==> config.mk <==
export PLATFORM = asap7
export DESIGN_NAME = fetch_stage_flat
export DESIGN_NICKNAME = d
export VERILOG_FILES = /design/src/rtl/fetch_stage_pkg.sv /design/src/rtl/fetch_stage_if.sv /design/src/rtl/fetch_skid_buf.sv /design/src/rtl/fetch_stage.sv /design/src/flat_wrapper.sv
export SDC_FILE = /design/constraint.sdc
export NUM_CORES = 1
export LEC_CHECK = 0
export ABC_CLOCK_PERIOD_IN_PS = 365
export BUFFER_PORTS_ARGS = -buffer_cell BUFx2_ASAP7_75t_R
export CAP_MARGIN = 20
export CORE_ASPECT_RATIO = 1.75
export CORE_MARGIN = 1.5
export CORE_UTILIZATION = 48
export CORNER = TC
export CTS_BUF_LIST = BUFx4_ASAP7_75t_R
export CTS_CLUSTER_SIZE = 12
export DETAILED_ROUTE_END_ITERATION = 16
export PLACE_DENSITY = 0.74
export SETUP_SLACK_MARGIN = 2.0
export SYNTH_ARGS = -nofsm -noshare
export SYNTH_HDL_FRONTEND = slang
export SYNTH_SLANG_ARGS = --single-unit
export TNS_END_PERCENT = 10
==> constraint.sdc <==
# times in ps, capacitances in fF
create_clock -name clk -period 365 [get_ports clk]
set_input_delay 18.25 -clock clk [delete_from_list [all_inputs] [get_ports clk]]
set_output_delay 18.25 -clock clk [all_outputs]
set_load 0.5 [all_outputs]
==> src/rtl/fetch_stage_pkg.sv <==
// Shared types and constants for the instruction-fetch stage.
package fetch_pkg;

  localparam int unsigned INST_W = 32;
  localparam logic [INST_W-1:0] PC_STEP = 32'd4;
  localparam logic [INST_W-1:0] NOP_INST = 32'h0000_0000;

  typedef enum logic [1:0] {BOOT, REQ, DROP} fetch_state_t;

endpackage

==> src/rtl/fetch_stage_if.sv <==
// Instruction-memory request/response handshake between fetch (master) and memory (slave).
interface fetch_stage_if;
  import fetch_pkg::*;

  logic              req;
  logic [INST_W-1:0] addr;
  logic              ready;
  logic [INST_W-1:0] rdata;

  modport master (output req, addr, input ready, rdata);
  modport slave (input req, addr, output ready, rdata);

endinterface

==> src/rtl/fetch_skid_buf.sv <==
// One-entry holding register for an instruction returned while decode is stalled.
module fetch_skid_buf
  import fetch_pkg::*;
(
  input  logic              clk,
  input  logic              rst,
  input  logic              load,
  input  logic              pop,
  input  logic              clear,
  input  logic [INST_W-1:0] wr_inst,
  input  logic [INST_W-1:0] wr_pc,
  output logic              full,
  output logic [INST_W-1:0] rd_inst,
  output logic [INST_W-1:0] rd_pc
);

  logic              full_q;
  logic [INST_W-1:0] inst_q;
  logic [INST_W-1:0] pc_q;

  always_ff @(posedge clk) begin
    if (rst || clear) begin
      full_q <= 1'b0;
    end else if (load) begin
      full_q <= 1'b1;
    end else if (pop) begin
      full_q <= 1'b0;
    end
  end

  // Payload needs no reset: it is only observed while full_q is set.
  always_ff @(posedge clk) begin
    if (load) begin
      inst_q <= wr_inst;
      pc_q   <= wr_pc;
    end
  end

  assign full    = full_q;
  assign rd_inst = inst_q;
  assign rd_pc   = pc_q;

endmodule

==> src/rtl/fetch_stage.sv <==
// Instruction fetch with IF/ID register and stall skid buffer.
// Optional FETCH_PERF_EN adds perf_fetched / perf_dropped event counters.
module fetch_stage #(
  parameter logic [31:0] RESET_PC = 32'h0000_0000,
  parameter logic [31:0] NOP_INST = 32'h0000_0000
) (
  input  logic                  clk,
  input  logic                  rst,
  input  logic                  stall_d,
  input  logic                  branch_taken_d,
  input  logic [31:0]           branch_target_d,
  fetch_stage_if.master         imem,
  output logic [31:0]           inst_d,
  output logic [31:0]           pc_d,
  output logic [31:0]           pc_plus4_d,
`ifdef FETCH_PERF_EN
  output logic [31:0]           perf_fetched,
  output logic [31:0]           perf_dropped,
`endif
  output logic                  valid_d
);
  import fetch_pkg::*;

  fetch_state_t      st_q, st_d;
  logic [INST_W-1:0] pc_f_q, pc_f_d;
  logic [INST_W-1:0] tgt_q, tgt_d;
  logic [INST_W-1:0] ifid_inst_q, ifid_inst_d;
  logic [INST_W-1:0] ifid_pc_q, ifid_pc_d;
  logic              ifid_valid_q, ifid_valid_d;

  logic              skid_full, skid_load, skid_pop;
  logic [INST_W-1:0] skid_inst, skid_pc;
  logic [INST_W-1:0] target;
  logic              done, fetch_ok, ifid_fill;

  assign target = {branch_target_d[31:2], 2'b00};

  always_comb begin
    st_d         = st_q;
    pc_f_d       = pc_f_q;
    tgt_d        = tgt_q;
    ifid_inst_d  = ifid_inst_q;
    ifid_pc_d    = ifid_pc_q;
    ifid_valid_d = ifid_valid_q;
    skid_load    = 1'b0;
    skid_pop     = 1'b0;
    ifid_fill    = 1'b0;

    // A full skid blocks new requests until decode drains it.
    imem.req = ((st_q == REQ) && !skid_full) || (st_q == DROP);
    done     = imem.req && imem.ready;
    fetch_ok = done && (st_q == REQ);

    case (st_q)
      BOOT: begin
        st_d = REQ;
        if (branch_taken_d) pc_f_d = target;
      end
      REQ: begin
        if (branch_taken_d) begin
          if (done) begin
            pc_f_d = target;
          end else if (imem.req) begin
            tgt_d = target;
            st_d  = DROP;
          end else begin
            pc_f_d = target;
          end
        end else if (done) begin
          pc_f_d = pc_f_q + PC_STEP;
        end
      end
      DROP: begin
        if (done) begin
          st_d   = REQ;
          pc_f_d = branch_taken_d ? target : tgt_q;
        end else if (branch_taken_d) begin
          tgt_d = target;
        end
      end
      default: st_d = BOOT;
    endcase

    if (branch_taken_d) begin
      ifid_inst_d  = NOP_INST;
      ifid_valid_d = 1'b0;
    end else if (stall_d) begin
      skid_load = fetch_ok;
    end else if (skid_full) begin
      skid_pop     = 1'b1;
      ifid_fill    = 1'b1;
      ifid_inst_d  = skid_inst;
      ifid_pc_d    = skid_pc;
      ifid_valid_d = 1'b1;
    end else if (fetch_ok) begin
      ifid_fill    = 1'b1;
      ifid_inst_d  = imem.rdata;
      ifid_pc_d    = pc_f_q;
      ifid_valid_d = 1'b1;
    end else begin
      ifid_inst_d  = NOP_INST;
      ifid_valid_d = 1'b0;
    end
  end

  always_ff @(posedge clk) begin
    if (rst) begin
      st_q         <= BOOT;
      pc_f_q       <= RESET_PC;
      tgt_q        <= '0;
      ifid_inst_q  <= NOP_INST;
      ifid_pc_q    <= '0;
      ifid_valid_q <= 1'b0;
    end else begin
      st_q         <= st_d;
      pc_f_q       <= pc_f_d;
      tgt_q        <= tgt_d;
      ifid_inst_q  <= ifid_inst_d;
      ifid_pc_q    <= ifid_pc_d;
      ifid_valid_q <= ifid_valid_d;
    end
  end

  fetch_skid_buf u_skid (
    .clk     (clk),
    .rst     (rst),
    .load    (skid_load),
    .pop     (skid_pop),
    .clear   (branch_taken_d),
    .wr_inst (imem.rdata),
    .wr_pc   (pc_f_q),
    .full    (skid_full),
    .rd_inst (skid_inst),
    .rd_pc   (skid_pc)
  );

  assign imem.addr  = pc_f_q;
  assign inst_d     = ifid_inst_q;
  assign pc_d       = ifid_pc_q;
  assign pc_plus4_d = ifid_pc_q + PC_STEP;
  assign valid_d    = ifid_valid_q;

`ifdef FETCH_PERF_EN
  logic [31:0] fetched_q, dropped_q;
  logic [31:0] drop_inc;

  // Discarded response, flushed IF/ID entry and cleared skid entry can coincide.
  assign drop_inc = {31'd0, done && (branch_taken_d || (st_q == DROP))}
                  + {31'd0, branch_taken_d && ifid_valid_q}
                  + {31'd0, branch_taken_d && skid_full};

  always_ff @(posedge clk) begin
    if (rst) begin
      fetched_q <= '0;
      dropped_q <= '0;
    end else begin
      fetched_q <= fetched_q + {31'd0, ifid_fill};
      dropped_q <= dropped_q + drop_inc;
    end
  end

  assign perf_fetched = fetched_q;
  assign perf_dropped = dropped_q;
`endif

endmodule
==> src/flat_wrapper.sv <==
// flat-port wrapper written by rule: the top's interface ports become plain ports
module fetch_stage_flat import fetch_pkg::*;
#(
  parameter logic [31:0] RESET_PC = 32'h0000_0000,
  parameter logic [31:0] NOP_INST = 32'h0000_0000
)
  (clk, rst, stall_d, branch_taken_d, branch_target_d, inst_d, pc_d, pc_plus4_d, valid_d, imem_req, imem_addr, imem_ready, imem_rdata);
  fetch_stage_if imem_i ();
  input  logic clk;
  input  logic rst;
  input  logic stall_d;
  input  logic branch_taken_d;
  input  logic [31:0] branch_target_d;
  output logic [31:0] inst_d;
  output logic [31:0] pc_d;
  output logic [31:0] pc_plus4_d;
  output logic valid_d;
  output wire logic [$bits(imem_i.req)-1:0] imem_req;
  output wire logic [$bits(imem_i.addr)-1:0] imem_addr;
  input wire logic [$bits(imem_i.ready)-1:0] imem_ready;
  input wire logic [$bits(imem_i.rdata)-1:0] imem_rdata;
  assign imem_req = imem_i.req;
  assign imem_addr = imem_i.addr;
  assign imem_i.ready = imem_ready;
  assign imem_i.rdata = imem_rdata;
  fetch_stage #(.RESET_PC(RESET_PC), .NOP_INST(NOP_INST)) u_core (.clk(clk), .rst(rst), .stall_d(stall_d), .branch_taken_d(branch_taken_d), .branch_target_d(branch_target_d), .imem(imem_i), .inst_d(inst_d), .pc_d(pc_d), .pc_plus4_d(pc_plus4_d), .valid_d(valid_d));
endmodule
==> run_results.csv, run 1 <==
group,metric,value,unit
synth,ys_seq_area_frac,0.398,
floorplan,die-area,416,µm²
timing,maxClockFrequency,2.27,GHz
min_path,min_path_type,"in2reg",
synth,netlist_instances,1112,
placed_design,pre_cts_slack,8.30,ps
synth,ys_warn_count,1,
power,seqPwrFrac,0.541,
cts,cts_buffers,17,
route,drtPass1Iterations,5,
floorplan,die_height,25.9,µm
cts,htree_num_levels,4,
synth,async_flop_share,0,
worst_setup_path,end_kind,"primary output",
worst_setup_path,critPathTopFamily,"simple AND/OR/NAND/NOR gates",
synth,synth_area,144,µm²
grt,grt_pass1_wl,5380,µm
worst_setup_path,reg2reg_from,"u_core.st_q[0]$_SDFFE_PP0P_",
synth,yosysMostFrequentCell,"DFFHQNx1",
worst_setup_path,setup.worst_path.class,"reg2out",
power,irDropWorstVdd,3260,µV
power,p_leak,165,nW
synth,syn_nets,1181,
job,maxCapViolations,0,
finish,area_growth,24.3,%
timing,layout_worst_path_cycle_share,1.21,
worst_setup_path,slowest_delay,57,ps
cts,clockBufferDepth,2,
timing,setup_viol,20,
worst_setup_path,cp_num_cells,7,
floorplan,core,295,µm²
power,p_total,1.50,mW
cts,cts.clk_slew.worst_paths,30,ps
worst_setup_path,worst-path-max-fanout,5,
synth,yosys-top-cells-area,"DFFHQNx1, OA211x2, INVx1",
run_status,status,"finished, violations left",
synth,yosysUniqueCellTypes,31,
finish,final_area,178,µm²
timing,finClkSkew,6.47,ps
grt,grt_max_degree,66,
grt,grt_pass1_vias,10700,
worst_setup_path,path_cells,"OR5x1 -> OR4x1 -> OR4x1 -> OR3x1 -> OR5x1 -> XNOR2x1 -> BUFx3",
route,viasPerCell,6.96,
synth,syn_avg_cell_area,0.129,µm²
placed_design,dp.cells,1451,
worst_setup_path,start_kind,"flip-flop",
route,vias,11500,
finish,final_nets,1543,
synth,yosys.area.top_type,"DFFHQNx1",
timing,timing.hold.ws,5.95,ps
placed_design,portBuffers,196,
cts,clkLatencyLatePin,82,ps
placed_design,hpwl,2500,µm
route,drc,0,
route,ant_nets,0,
worst_setup_path,crit_arrival,422,ps
grt,grt_usage,0.0982,
timing,setup_ws,-74.9,ps
timing,max_slew_margin,0.320,
min_path,min_from,"branch_target_d[12]",
placed_design,dpl_cell_area,162,µm²
power,p_int,1.07,mW
worst_setup_path,worst-path-buf-inv,1,
timing,layout_min_cycle_time,440,ps
route,wirelength,3430,µm
floorplan,io_pins,199,
route,drt_iter0_markers,319,
run_status,violations,"setup timing",
timing,fin_setup_tns,-876,ps
grt,gr-total-overflow,0,
timing,slew_violations,0,
finish,fin_util,0.604,
power,p_comb_frac,0.233,
synth,yosysTopAreaCellShare,0.398,
worst_setup_path,reg2reg_depth,8,
cts,cts_tree,"built",
route,routedWlPerCell,2.07,µm
worst_setup_path,cpMaxStageDelayCell,"DFFHQNx1",
power,swShare,0.287,
floorplan,fp.dieW,16.1,µm
worst_setup_path,required,347,ps
cts,cts.sinks,196,
finish,diodes,0,
timing,rsz0062_at_grt,"true",
power,power_frac_clock,0.225,
floorplan,start_util,0.486,
finish,instances_no_fill,1655,
placed_design,gp_congestion,0.550,
power,p_switching,0.433,mW
synth,ys_top_cells_by_count,"DFFHQNx1, INVx1, OA211x2",
timing,worst_pin_slew,218,ps
timing,finalHoldViolations,0,
finish,drive_above_1_share,0.502,
synth,ys_seq_elements,196,
worst_setup_path,worstSetupStartpoint,"u_core.pc_d[6]$_SDFFE_PP0P_",
min_path,min_path_cells,6,
floorplan,rows,84,
synth,synthFlopType,"DFFHQNx1",
cts,cts-root-buf,"BUFx4",
power,power_density,8440,nW/µm²
sequential cells by signal (all words and copies together) (netlist names):
| register | flops |
|---|---|
| u_core.u_skid.rd_pc | 32 |
| u_core.tgt_q | 32 |
| u_core.valid_d | 1 |
| u_core.u_skid.full | 1 |
| u_core.u_skid.rd_inst | 32 |
| u_core.inst_d | 32 |
| u_core.pc_d | 32 |
| u_core.imem.addr | 32 |
| u_core.st_q | 2 |
path summary, 6_finish.rpt:
path	end	slack [ps]
hold reg to reg	u_core.pc_d[31]$_SDFFE_PP0P_	58
hold / removal	u_core.imem.addr[12]$_SDFFE_PP0P_	6
setup / recovery	pc_plus4_d[31]	-75
setup reg to reg	u_core.tgt_q[25]$_SDFFE_PP0P_	23
cell type report:
cell class	count	area (µm²)
timing repair buffer	430	33.0
tap	168	4.90
multi-input combinational	667	72.9
clock buffer	20	2.04
sequential	196	57.2
inverter	162	7.10
fill	1609	117
clock inverter	12	1.22
per-layer routing:
layer	track usage	vias up	routed length, µm
M4	0.0318	108	312
M7	0	-	0
M6	0	0	0
M5	0.0245	0	104
M1	-	4589	-
M2	0.211	6184	1290
M3	0.209	643	1720
worst register-to-register path, stage by stage (launching register included):
cell and delay [ps]:
DFFHQNx1 58, BUFx3 33, OR3x1 46, AO21x1 35, OR2x2 46, BUFx10 43
NAND2x1 23, OA211x2 28, BUFx2 18
power by group through the flow:
stage	logic (mW)	clock network (mW)	registers [mW]
2_1_floorplan	0.243	0	0.838
3_3_place_gp	0.312	0	0.841
3_5_place_dp	0.315	0	0.842
4_1_cts	0.349	0.345	0.815
5_1_grt	0.369	0.362	0.819
6_report	0.351	0.339	0.815
cells by family after synthesis:
kind of cell / after synthesis / share of synthesized area
AOI/OAI and AO/OA: 352 / 0.298
xor gates and xnor gates: 21 / 0.0237
buffers and inverters: 249 / 0.0938
DFF: 196 / 0.398
and+or+nand+nor: 294 / 0.186
placed cells by master, fill, tap and decap left out, types with 3 or more instances in the layout:
master and instances:
NAND2x1 78, AO21x1 62, OAI21x1 11, NOR2x1 19, BUFx4 20, OR5x1 12
OA22x2 13, INVx2 4, AND3x1 24, AO22x1 4, AND2x2 47, XNOR2x2 18
BUFx2 350, OR3x1 42, BUFx3 72, OA211x2 108, BUFx6f 7, INVx1 161
DFFHQNx1 196, OA21x2 53, OR2x2 40, OAI22x1 5, AOI211x1 37, AOI221x1 5
INVx3 3, AO221x1 36, OR4x1 26, AOI21x1 15
what timing repair did:
item / CTS / global route
hold buffers: 157 / 10
pin swaps: 10 / 7
gates resized for setup: 10 / 4
setup buffers: 0 / 5
setup endpoints to repair: 19 / 52
hold endpoints to repair: 121 / 10
Note: power is estimated with default switching activity, not from simulation.
==> inputs of run 2 (changes only) <==
--- a/config.mk
+++ b/config.mk
@@ -12,10 +12,10 @@
 export CORE_MARGIN = 1.5
 export CORE_UTILIZATION = 48
 export CORNER = TC
-export CTS_BUF_LIST = BUFx4_ASAP7_75t_R
+export CTS_BUF_LIST = BUFx4_ASAP7_75t_R BUFx8_ASAP7_75t_R BUFx16f_ASAP7_75t_R
 export CTS_CLUSTER_SIZE = 12
 export DETAILED_ROUTE_END_ITERATION = 16
-export PLACE_DENSITY = 0.74
+export PLACE_DENSITY = 0.77
 export SETUP_SLACK_MARGIN = 2.0
 export SYNTH_ARGS = -nofsm -noshare
 export SYNTH_HDL_FRONTEND = slang
==> run_results.csv, run 2 (synthesis gave the netlist of run 1 again) <==
group,metric,value,unit
run_status,status,"finished, violations left",
run_status,violations,"setup timing",
route,m2Wirelength,1280,µm
job,maxCapViolations,0,
floorplan,die-area,416,µm²
worst_setup_path,reg2reg_depth,6,
finish,diodes,0,
worst_setup_path,r2r_slack,33,ps
timing,layout_min_cycle_time,431,ps
placed_design,hpwl,2500,µm
timing,setup_viol,19,
route,routedWlPerCell,2.13,µm
worst_setup_path,required,347,ps
floorplan,start_util,0.486,
worst_setup_path,worst-path-buf-inv,1,
timing,timing.hold.ws,5.52,ps
timing,max_slew_margin,0.371,
finish,layout_common_cells,"BUFx2, DFFHQNx1, INVx1",
finish,final_nets,1502,
timing,maxClockFrequency,2.32,GHz
cts,clockBufferDepth,2,
cts,cts_buffers,17,
route,drt_iter0_markers,270,
cts,cts.sinks,196,
placed_design,gp_congestion,0.549,
timing,finClkSkew,6.60,ps
min_path,min_to,"u_core.tgt_q[19]$_SDFFE_PP0P_",
floorplan,die_height,25.9,µm
cts,cts_tree,"built",
power,power_density,10200,nW/µm²
route,wl_m3,1780,µm
timing,rsz0062_at_grt,"true",
worst_setup_path,crit_arrival,412,ps
route,viasPerCell,7.10,
min_path,min_path_cells,4,
floorplan,core,295,µm²
min_path,min_from,"branch_target_d[19]",
route,dr_wl_m4,296,µm
route,drc,0,
grt,grt_pass1_wl,5390,µm
worst_setup_path,path_cells,"OR5x1 -> OR4x1 -> OR4x1 -> OR3x1 -> OR5x1 -> XNOR2x1 -> BUFx3",
grt,grt_max_degree,65,
finish,area_growth,25.3,%
worst_setup_path,worst-path-max-fanout,4,
worst_setup_path,cpMaxStageDelayCell,"OR5x1",
worst_setup_path,critPathTopFamily,"simple AND/OR/NAND/NOR gates",
power,p_total,1.84,mW
worst_setup_path,reg2reg_from,"u_core.imem.addr[6]$_SDFFE_PP0P_",
power,irDropWorstVdd,4830,µV
worst_setup_path,slowest_delay,55,ps
timing,setup_ws,-65.7,ps
worst_setup_path,start_kind,"flip-flop",
power,p_leak,168,nW
cts,cts-root-buf,"BUFx8",
timing,layout_worst_path_cycle_share,1.18,
placed_design,portBuffers,196,
floorplan,fp.dieW,16.1,µm
worst_setup_path,end_kind,"primary output",
route,ant_nets,0,
cts,clkLatencyLatePin,80,ps
grt,grt_pass1_vias,10600,
worst_setup_path,setup.worst_path.class,"reg2out",
floorplan,io_pins,199,
route,vias,11500,
floorplan,rows,84,
grt,gr-total-overflow,0,
cts,htree_num_levels,4,
route,wirelength,3440,µm
grt,grt_usage,0.0980,
cts,cts.clk_slew.worst_paths,15,ps
worst_setup_path,r2r_end,"u_core.imem.addr[26]$_SDFFE_PP0P_",
finish,drive_above_1_share,0.488,
route,drtPass1Iterations,4,
timing,slew_violations,0,
timing,worst_pin_slew,201,ps
min_path,min_path_type,"in2reg",
timing,finalHoldViolations,0,
finish,mostFrequentLayoutCell,"BUFx2",
## run 2: how the worst max path moves through the flow
stage | from | end | slack [ps] | depth (start not counted)
detailed placement | u_core.pc_d[6]$_SDFFE_PP0P_ | pc_plus4_d[31] | 1 | 7
global placement | u_core.pc_d[6]$_SDFFE_PP0P_ | pc_plus4_d[31] | 3 | 7
finish | u_core.pc_d[2]$_SDFFE_PP0P_ | pc_plus4_d[31] | -66 | 7
floorplan | u_core.pc_d[2]$_SDFFE_PP0P_ | pc_plus4_d[31] | 5 | 6
CTS | u_core.pc_d[2]$_SDFFE_PP0P_ | pc_plus4_d[31] | -75 | 7
global route | u_core.pc_d[2]$_SDFFE_PP0P_ | pc_plus4_d[31] | -80 | 7
## run 2: worst register-to-register path, stage by stage, from the launching register on
cell and delay [ps]:
DFFHQNx1 55, OR5x1 69, OR3x1 73, OAI21x1 31, AOI21x1 13, OR5x1 47
OA211x2 36
## run 2: cell type report
cell class                 count  area [µm²]
inverter                     162        7.10
tap                          168        4.90
timing repair buffer         389        29.8
fill                        1542         115
clock buffer                  22        6.62
sequential                   196        57.2
clock inverter                10        1.18
multi-input combinational    667        73.0
## run 2: timing repair
item / CTS / global route
pin swaps: 14 / 5
endpoints found under the hold margin: 119 / 0
gates resized for setup: 13 / 4
endpoints found under the setup margin: 19 / 52
hold buffers: 128 / 0
setup buffers: 2 / 4
## run 2: per-stage QoR
stage          cell area (µm²)   util  setup WS, ps  setup TNS (ps)  cells
2_1_floorplan              144      -          4.60               0   1112
3_3_place_gp               162  0.548          3.12               0   1448
3_5_place_dp               162  0.548          1.23               0   1448
4_1_cts                    179  0.608         -75.3            -878   1610
5_1_grt                    180  0.609         -80.3           -1019   1614
6_report                   180  0.609         -65.7            -765   1614
## run 2: routing by layer
metal	part of all wire	GRT usage
M2	0.37	0.206
M3	0.52	0.214
M4	0.086	0.0283
M5	0.026	0.0240
M6	0	0
M7	0	0
## run 2: power breakdown
| group | internal [mW] | switching (mW) |
|---|---|---|
| combinational | 0.186 | 0.154 |
| sequential | 0.772 | 0.0516 |
| clock | 0.399 | 0.274 |
| total | 1.36 | 0.479 |
==> inputs of run 3 (changes only) <==
--- a/config.mk
+++ b/config.mk
@@ -19,5 +19,7 @@
 export SETUP_SLACK_MARGIN = 2.0
 export SYNTH_ARGS = -nofsm -noshare
 export SYNTH_HDL_FRONTEND = slang
+export SYNTH_HIERARCHICAL = 1
+export SYNTH_MINIMUM_KEEP_SIZE = 0
 export SYNTH_SLANG_ARGS = --single-unit
 export TNS_END_PERCENT = 10
==> run_results.csv, run 3 <==
group,metric,value,unit
placed_design,dpl_cell_area,167,µm²
job,maxCapViolations,0,
timing,max_slew_margin,0.362,
synth,yosysTopAreaCellShare,0.380,
worst_setup_path,slowest_delay,56,ps
run_status,status,"finished, violations left",
power,power_density,10100,nW/µm²
placed_design,portBuffers,196,
finish,area_growth,24.5,%
worst_setup_path,worst-path-buf-inv,1,
power,p_leak,169,nW
route,drt_iter0_markers,314,
worst_setup_path,crit_arrival,393,ps
floorplan,rows,86,
synth,yosysUniqueCellTypes,37,
route,routedWlPerCell,2.09,µm
timing,rsz0062_at_grt,"true",
floorplan,fp.dieW,16.4,µm
finish,final_area,187,µm²
route,vias,11800,
synth,ys_top_cells_by_count,"DFFHQNx1, INVx1, OA211x2",
finish,final_nets,1577,
synth,synthFlopType,"DFFHQNx1",
worst_setup_path,setup.worst_path.class,"reg2out",
synth,syn_nets,1237,
cts,cts.sinks,196,
finish,mostFrequentLayoutCell,"BUFx2",
min_path,min_path_type,"in2reg",
worst_setup_path,path_cells,"OR5x1 -> OR4x2 -> OR4x1 -> OR5x1 -> XNOR2x1 -> BUFx3",
timing,maxClockFrequency,2.43,GHz
power,power_frac_clock,0.347,
power,swShare,0.273,
synth,ys_warn_count,34,
route,ant_nets,0,
synth,yosys.area.top_type,"DFFHQNx1",
power,p_total,1.88,mW
cts,clkLatencyLatePin,80,ps
route,drc,0,
power,irDropWorstVdd,4990,µV
floorplan,io_pins,199,
placed_design,hpwl,2550,µm
synth,ys_seq_elements,196,
cts,htree_num_levels,4,
route,drtPass1Iterations,4,
synth,syn_avg_cell_area,0.129,µm²
route,wirelength,3530,µm
cts,cts.clk_slew.worst_paths,15,ps
grt,grt_max_degree,130,
placed_design,pre_cts_slack,26.0,ps
timing,layout_min_cycle_time,411,ps
synth,yosysMostFrequentCell,"DFFHQNx1",
min_path,min_from,"branch_target_d[10]",
worst_setup_path,start_kind,"flip-flop",
worst_setup_path,cpMostUsedCell,"OR5x1",
timing,slew_violations,0,
worst_setup_path,worstSetupStartpoint,"u_core/pc_d[6]$_SDFFE_PP0P_",
synth,ys_seq_area_frac,0.380,
cts,cts_tree,"built",
worst_setup_path,critPathTopFamily,"simple AND/OR/NAND/NOR gates",
cts,cts-root-buf,"BUFx8",
floorplan,start_util,0.485,
synth,yosys-top-cells-area,"DFFHQNx1, OA211x2, INVx1",
grt,grt_usage,0.0963,
floorplan,core,310,µm²
floorplan,die_height,26.4,µm
power,p_comb_frac,0.209,
worst_setup_path,required,347,ps
timing,timing.hold.ws,4.94,ps
power,p_int,1.37,mW
worst_setup_path,worst-path-max-fanout,5,
synth,synth_area,150,µm²
grt,gr-total-overflow,0,
timing,setup_ws,-45.7,ps
floorplan,die-area,432,µm²
grt,grt_pass1_wl,5450,µm
timing,finClkSkew,6.07,ps
timing,finalHoldViolations,0,
finish,drive_above_1_share,0.459,
timing,setup_viol,15,
power,seqPwrFrac,0.444,
placed_design,gp_congestion,0.544,
worst_setup_path,reg2reg_from,"u_core/st_q[0]$_SDFFE_PP0P_",
cts,cts_buffers,17,
timing,worst_pin_slew,204,ps
cts,clockBufferDepth,2,
run_status,violations,"setup timing",
worst_setup_path,cpMaxStageDelayCell,"OR4x1",
route,viasPerCell,6.95,
finish,diodes,0,
finish,layout_common_cells,"BUFx2, DFFHQNx1, INVx1",
timing,layout_worst_path_cycle_share,1.13,
power,p_switching,0.514,mW
synth,netlist_instances,1168,
grt,grt_pass1_vias,11000,
synth,async_flop_share,0,
worst_setup_path,end_kind,"primary output",
[run 3: cell types whose count changed after synthesis, sizes merged, moves of 7 or more]
cell / delta
OA21: -20
AND2: -33
AND3: -10
NAND2: +7
OR4: -8
INV: +33
NOR2: +61
OR2: -30
AOI22: +10
AOI21: -7
OA22: -11
AO21: +32
AOI221: +7
[run 3: tightest hold or removal path: stages]
cell and delay (ps):
BUFx2 15, BUFx2 18, BUFx2 17, OA211x2 30
[run 3: logic make-up (layout without fill, tap and decap cells)]
family | after synthesis | count (layout) | synth area share
buf+inv | 288 | 641 | 0.110
flops | 196 | 196 | 0.380
compound gates | 376 | 376 | 0.311
simple gates | 283 | 283 | 0.171
xor+xnor | 25 | 25 | 0.0269
[run 3: routing by layer]
metal	vias to the layer above	global-route usage	wire, µm
M5	0	0.0241	90
M4	101	0.0259	268
M7	-	0	0
M2	6406	0.199	1280
M1	4703	-	-
M3	555	0.215	1890
M6	0	0	0
[run 3: path summary, 6_finish.rpt]
path                                                      endpoint  slack, ps  cells past startpoint
worst min register to register        u_core/tgt_q[1]$_SDFFE_PP0P_         53                      1
worst min-delay path                 u_core/tgt_q[10]$_SDFFE_PP0P_          5                      4
worst max register to register  u_core/u_skid/rd_inst[0]$_DFFE_PP_         16                      7
worst max-delay path                                pc_plus4_d[31]        -46                      6
[run 3: metrics by stage]
step | util | setup TNS (ps) | instances
floorplan | - | 0 | 1168
global placement | 0.540 | 0 | 1497
detailed placement | 0.540 | 0 | 1497
CTS | 0.603 | -566 | 1691
global route | 0.604 | -655 | 1693
finish | 0.604 | -475 | 1693
[run 3: area by class of cell]
cell class	count	area (µm²)
Clock buffer	20	6.27
Clock inverter	12	1.44
Fill cell	1591	123
Inverter	195	8.57
Multi-Input combinational cell	684	76.6
Sequential cell	196	57.2
Tap cell	172	5.02
Timing Repair Buffer	414	32.0
[run 3: timing repair]
| item | 4_1_cts | 5_1_grt |
|---|---|---|
| cloned | 0 | 0 |
| setup buffers | 2 | 2 |
| endpoints found under the setup margin | 17 | 51 |
| hold buffers | 160 | 0 |
| endpoints found under the hold margin | 124 | 0 |
| pin swaps | 10 | 8 |
| resized for setup | 7 | 7 |
[run 3: power groups by stage]
| stage | registers [mW] | clock network [mW] | logic (mW) |
|---|---|---|---|
| final | 0.837 | 0.653 | 0.394 |
| after global routing | 0.841 | 0.680 | 0.413 |
| after CTS | 0.836 | 0.659 | 0.392 |
| after detailed placement | 0.855 | 0 | 0.337 |
| after global placement | 0.853 | 0 | 0.333 |
| after floorplan | 0.848 | 0 | 0.269 |
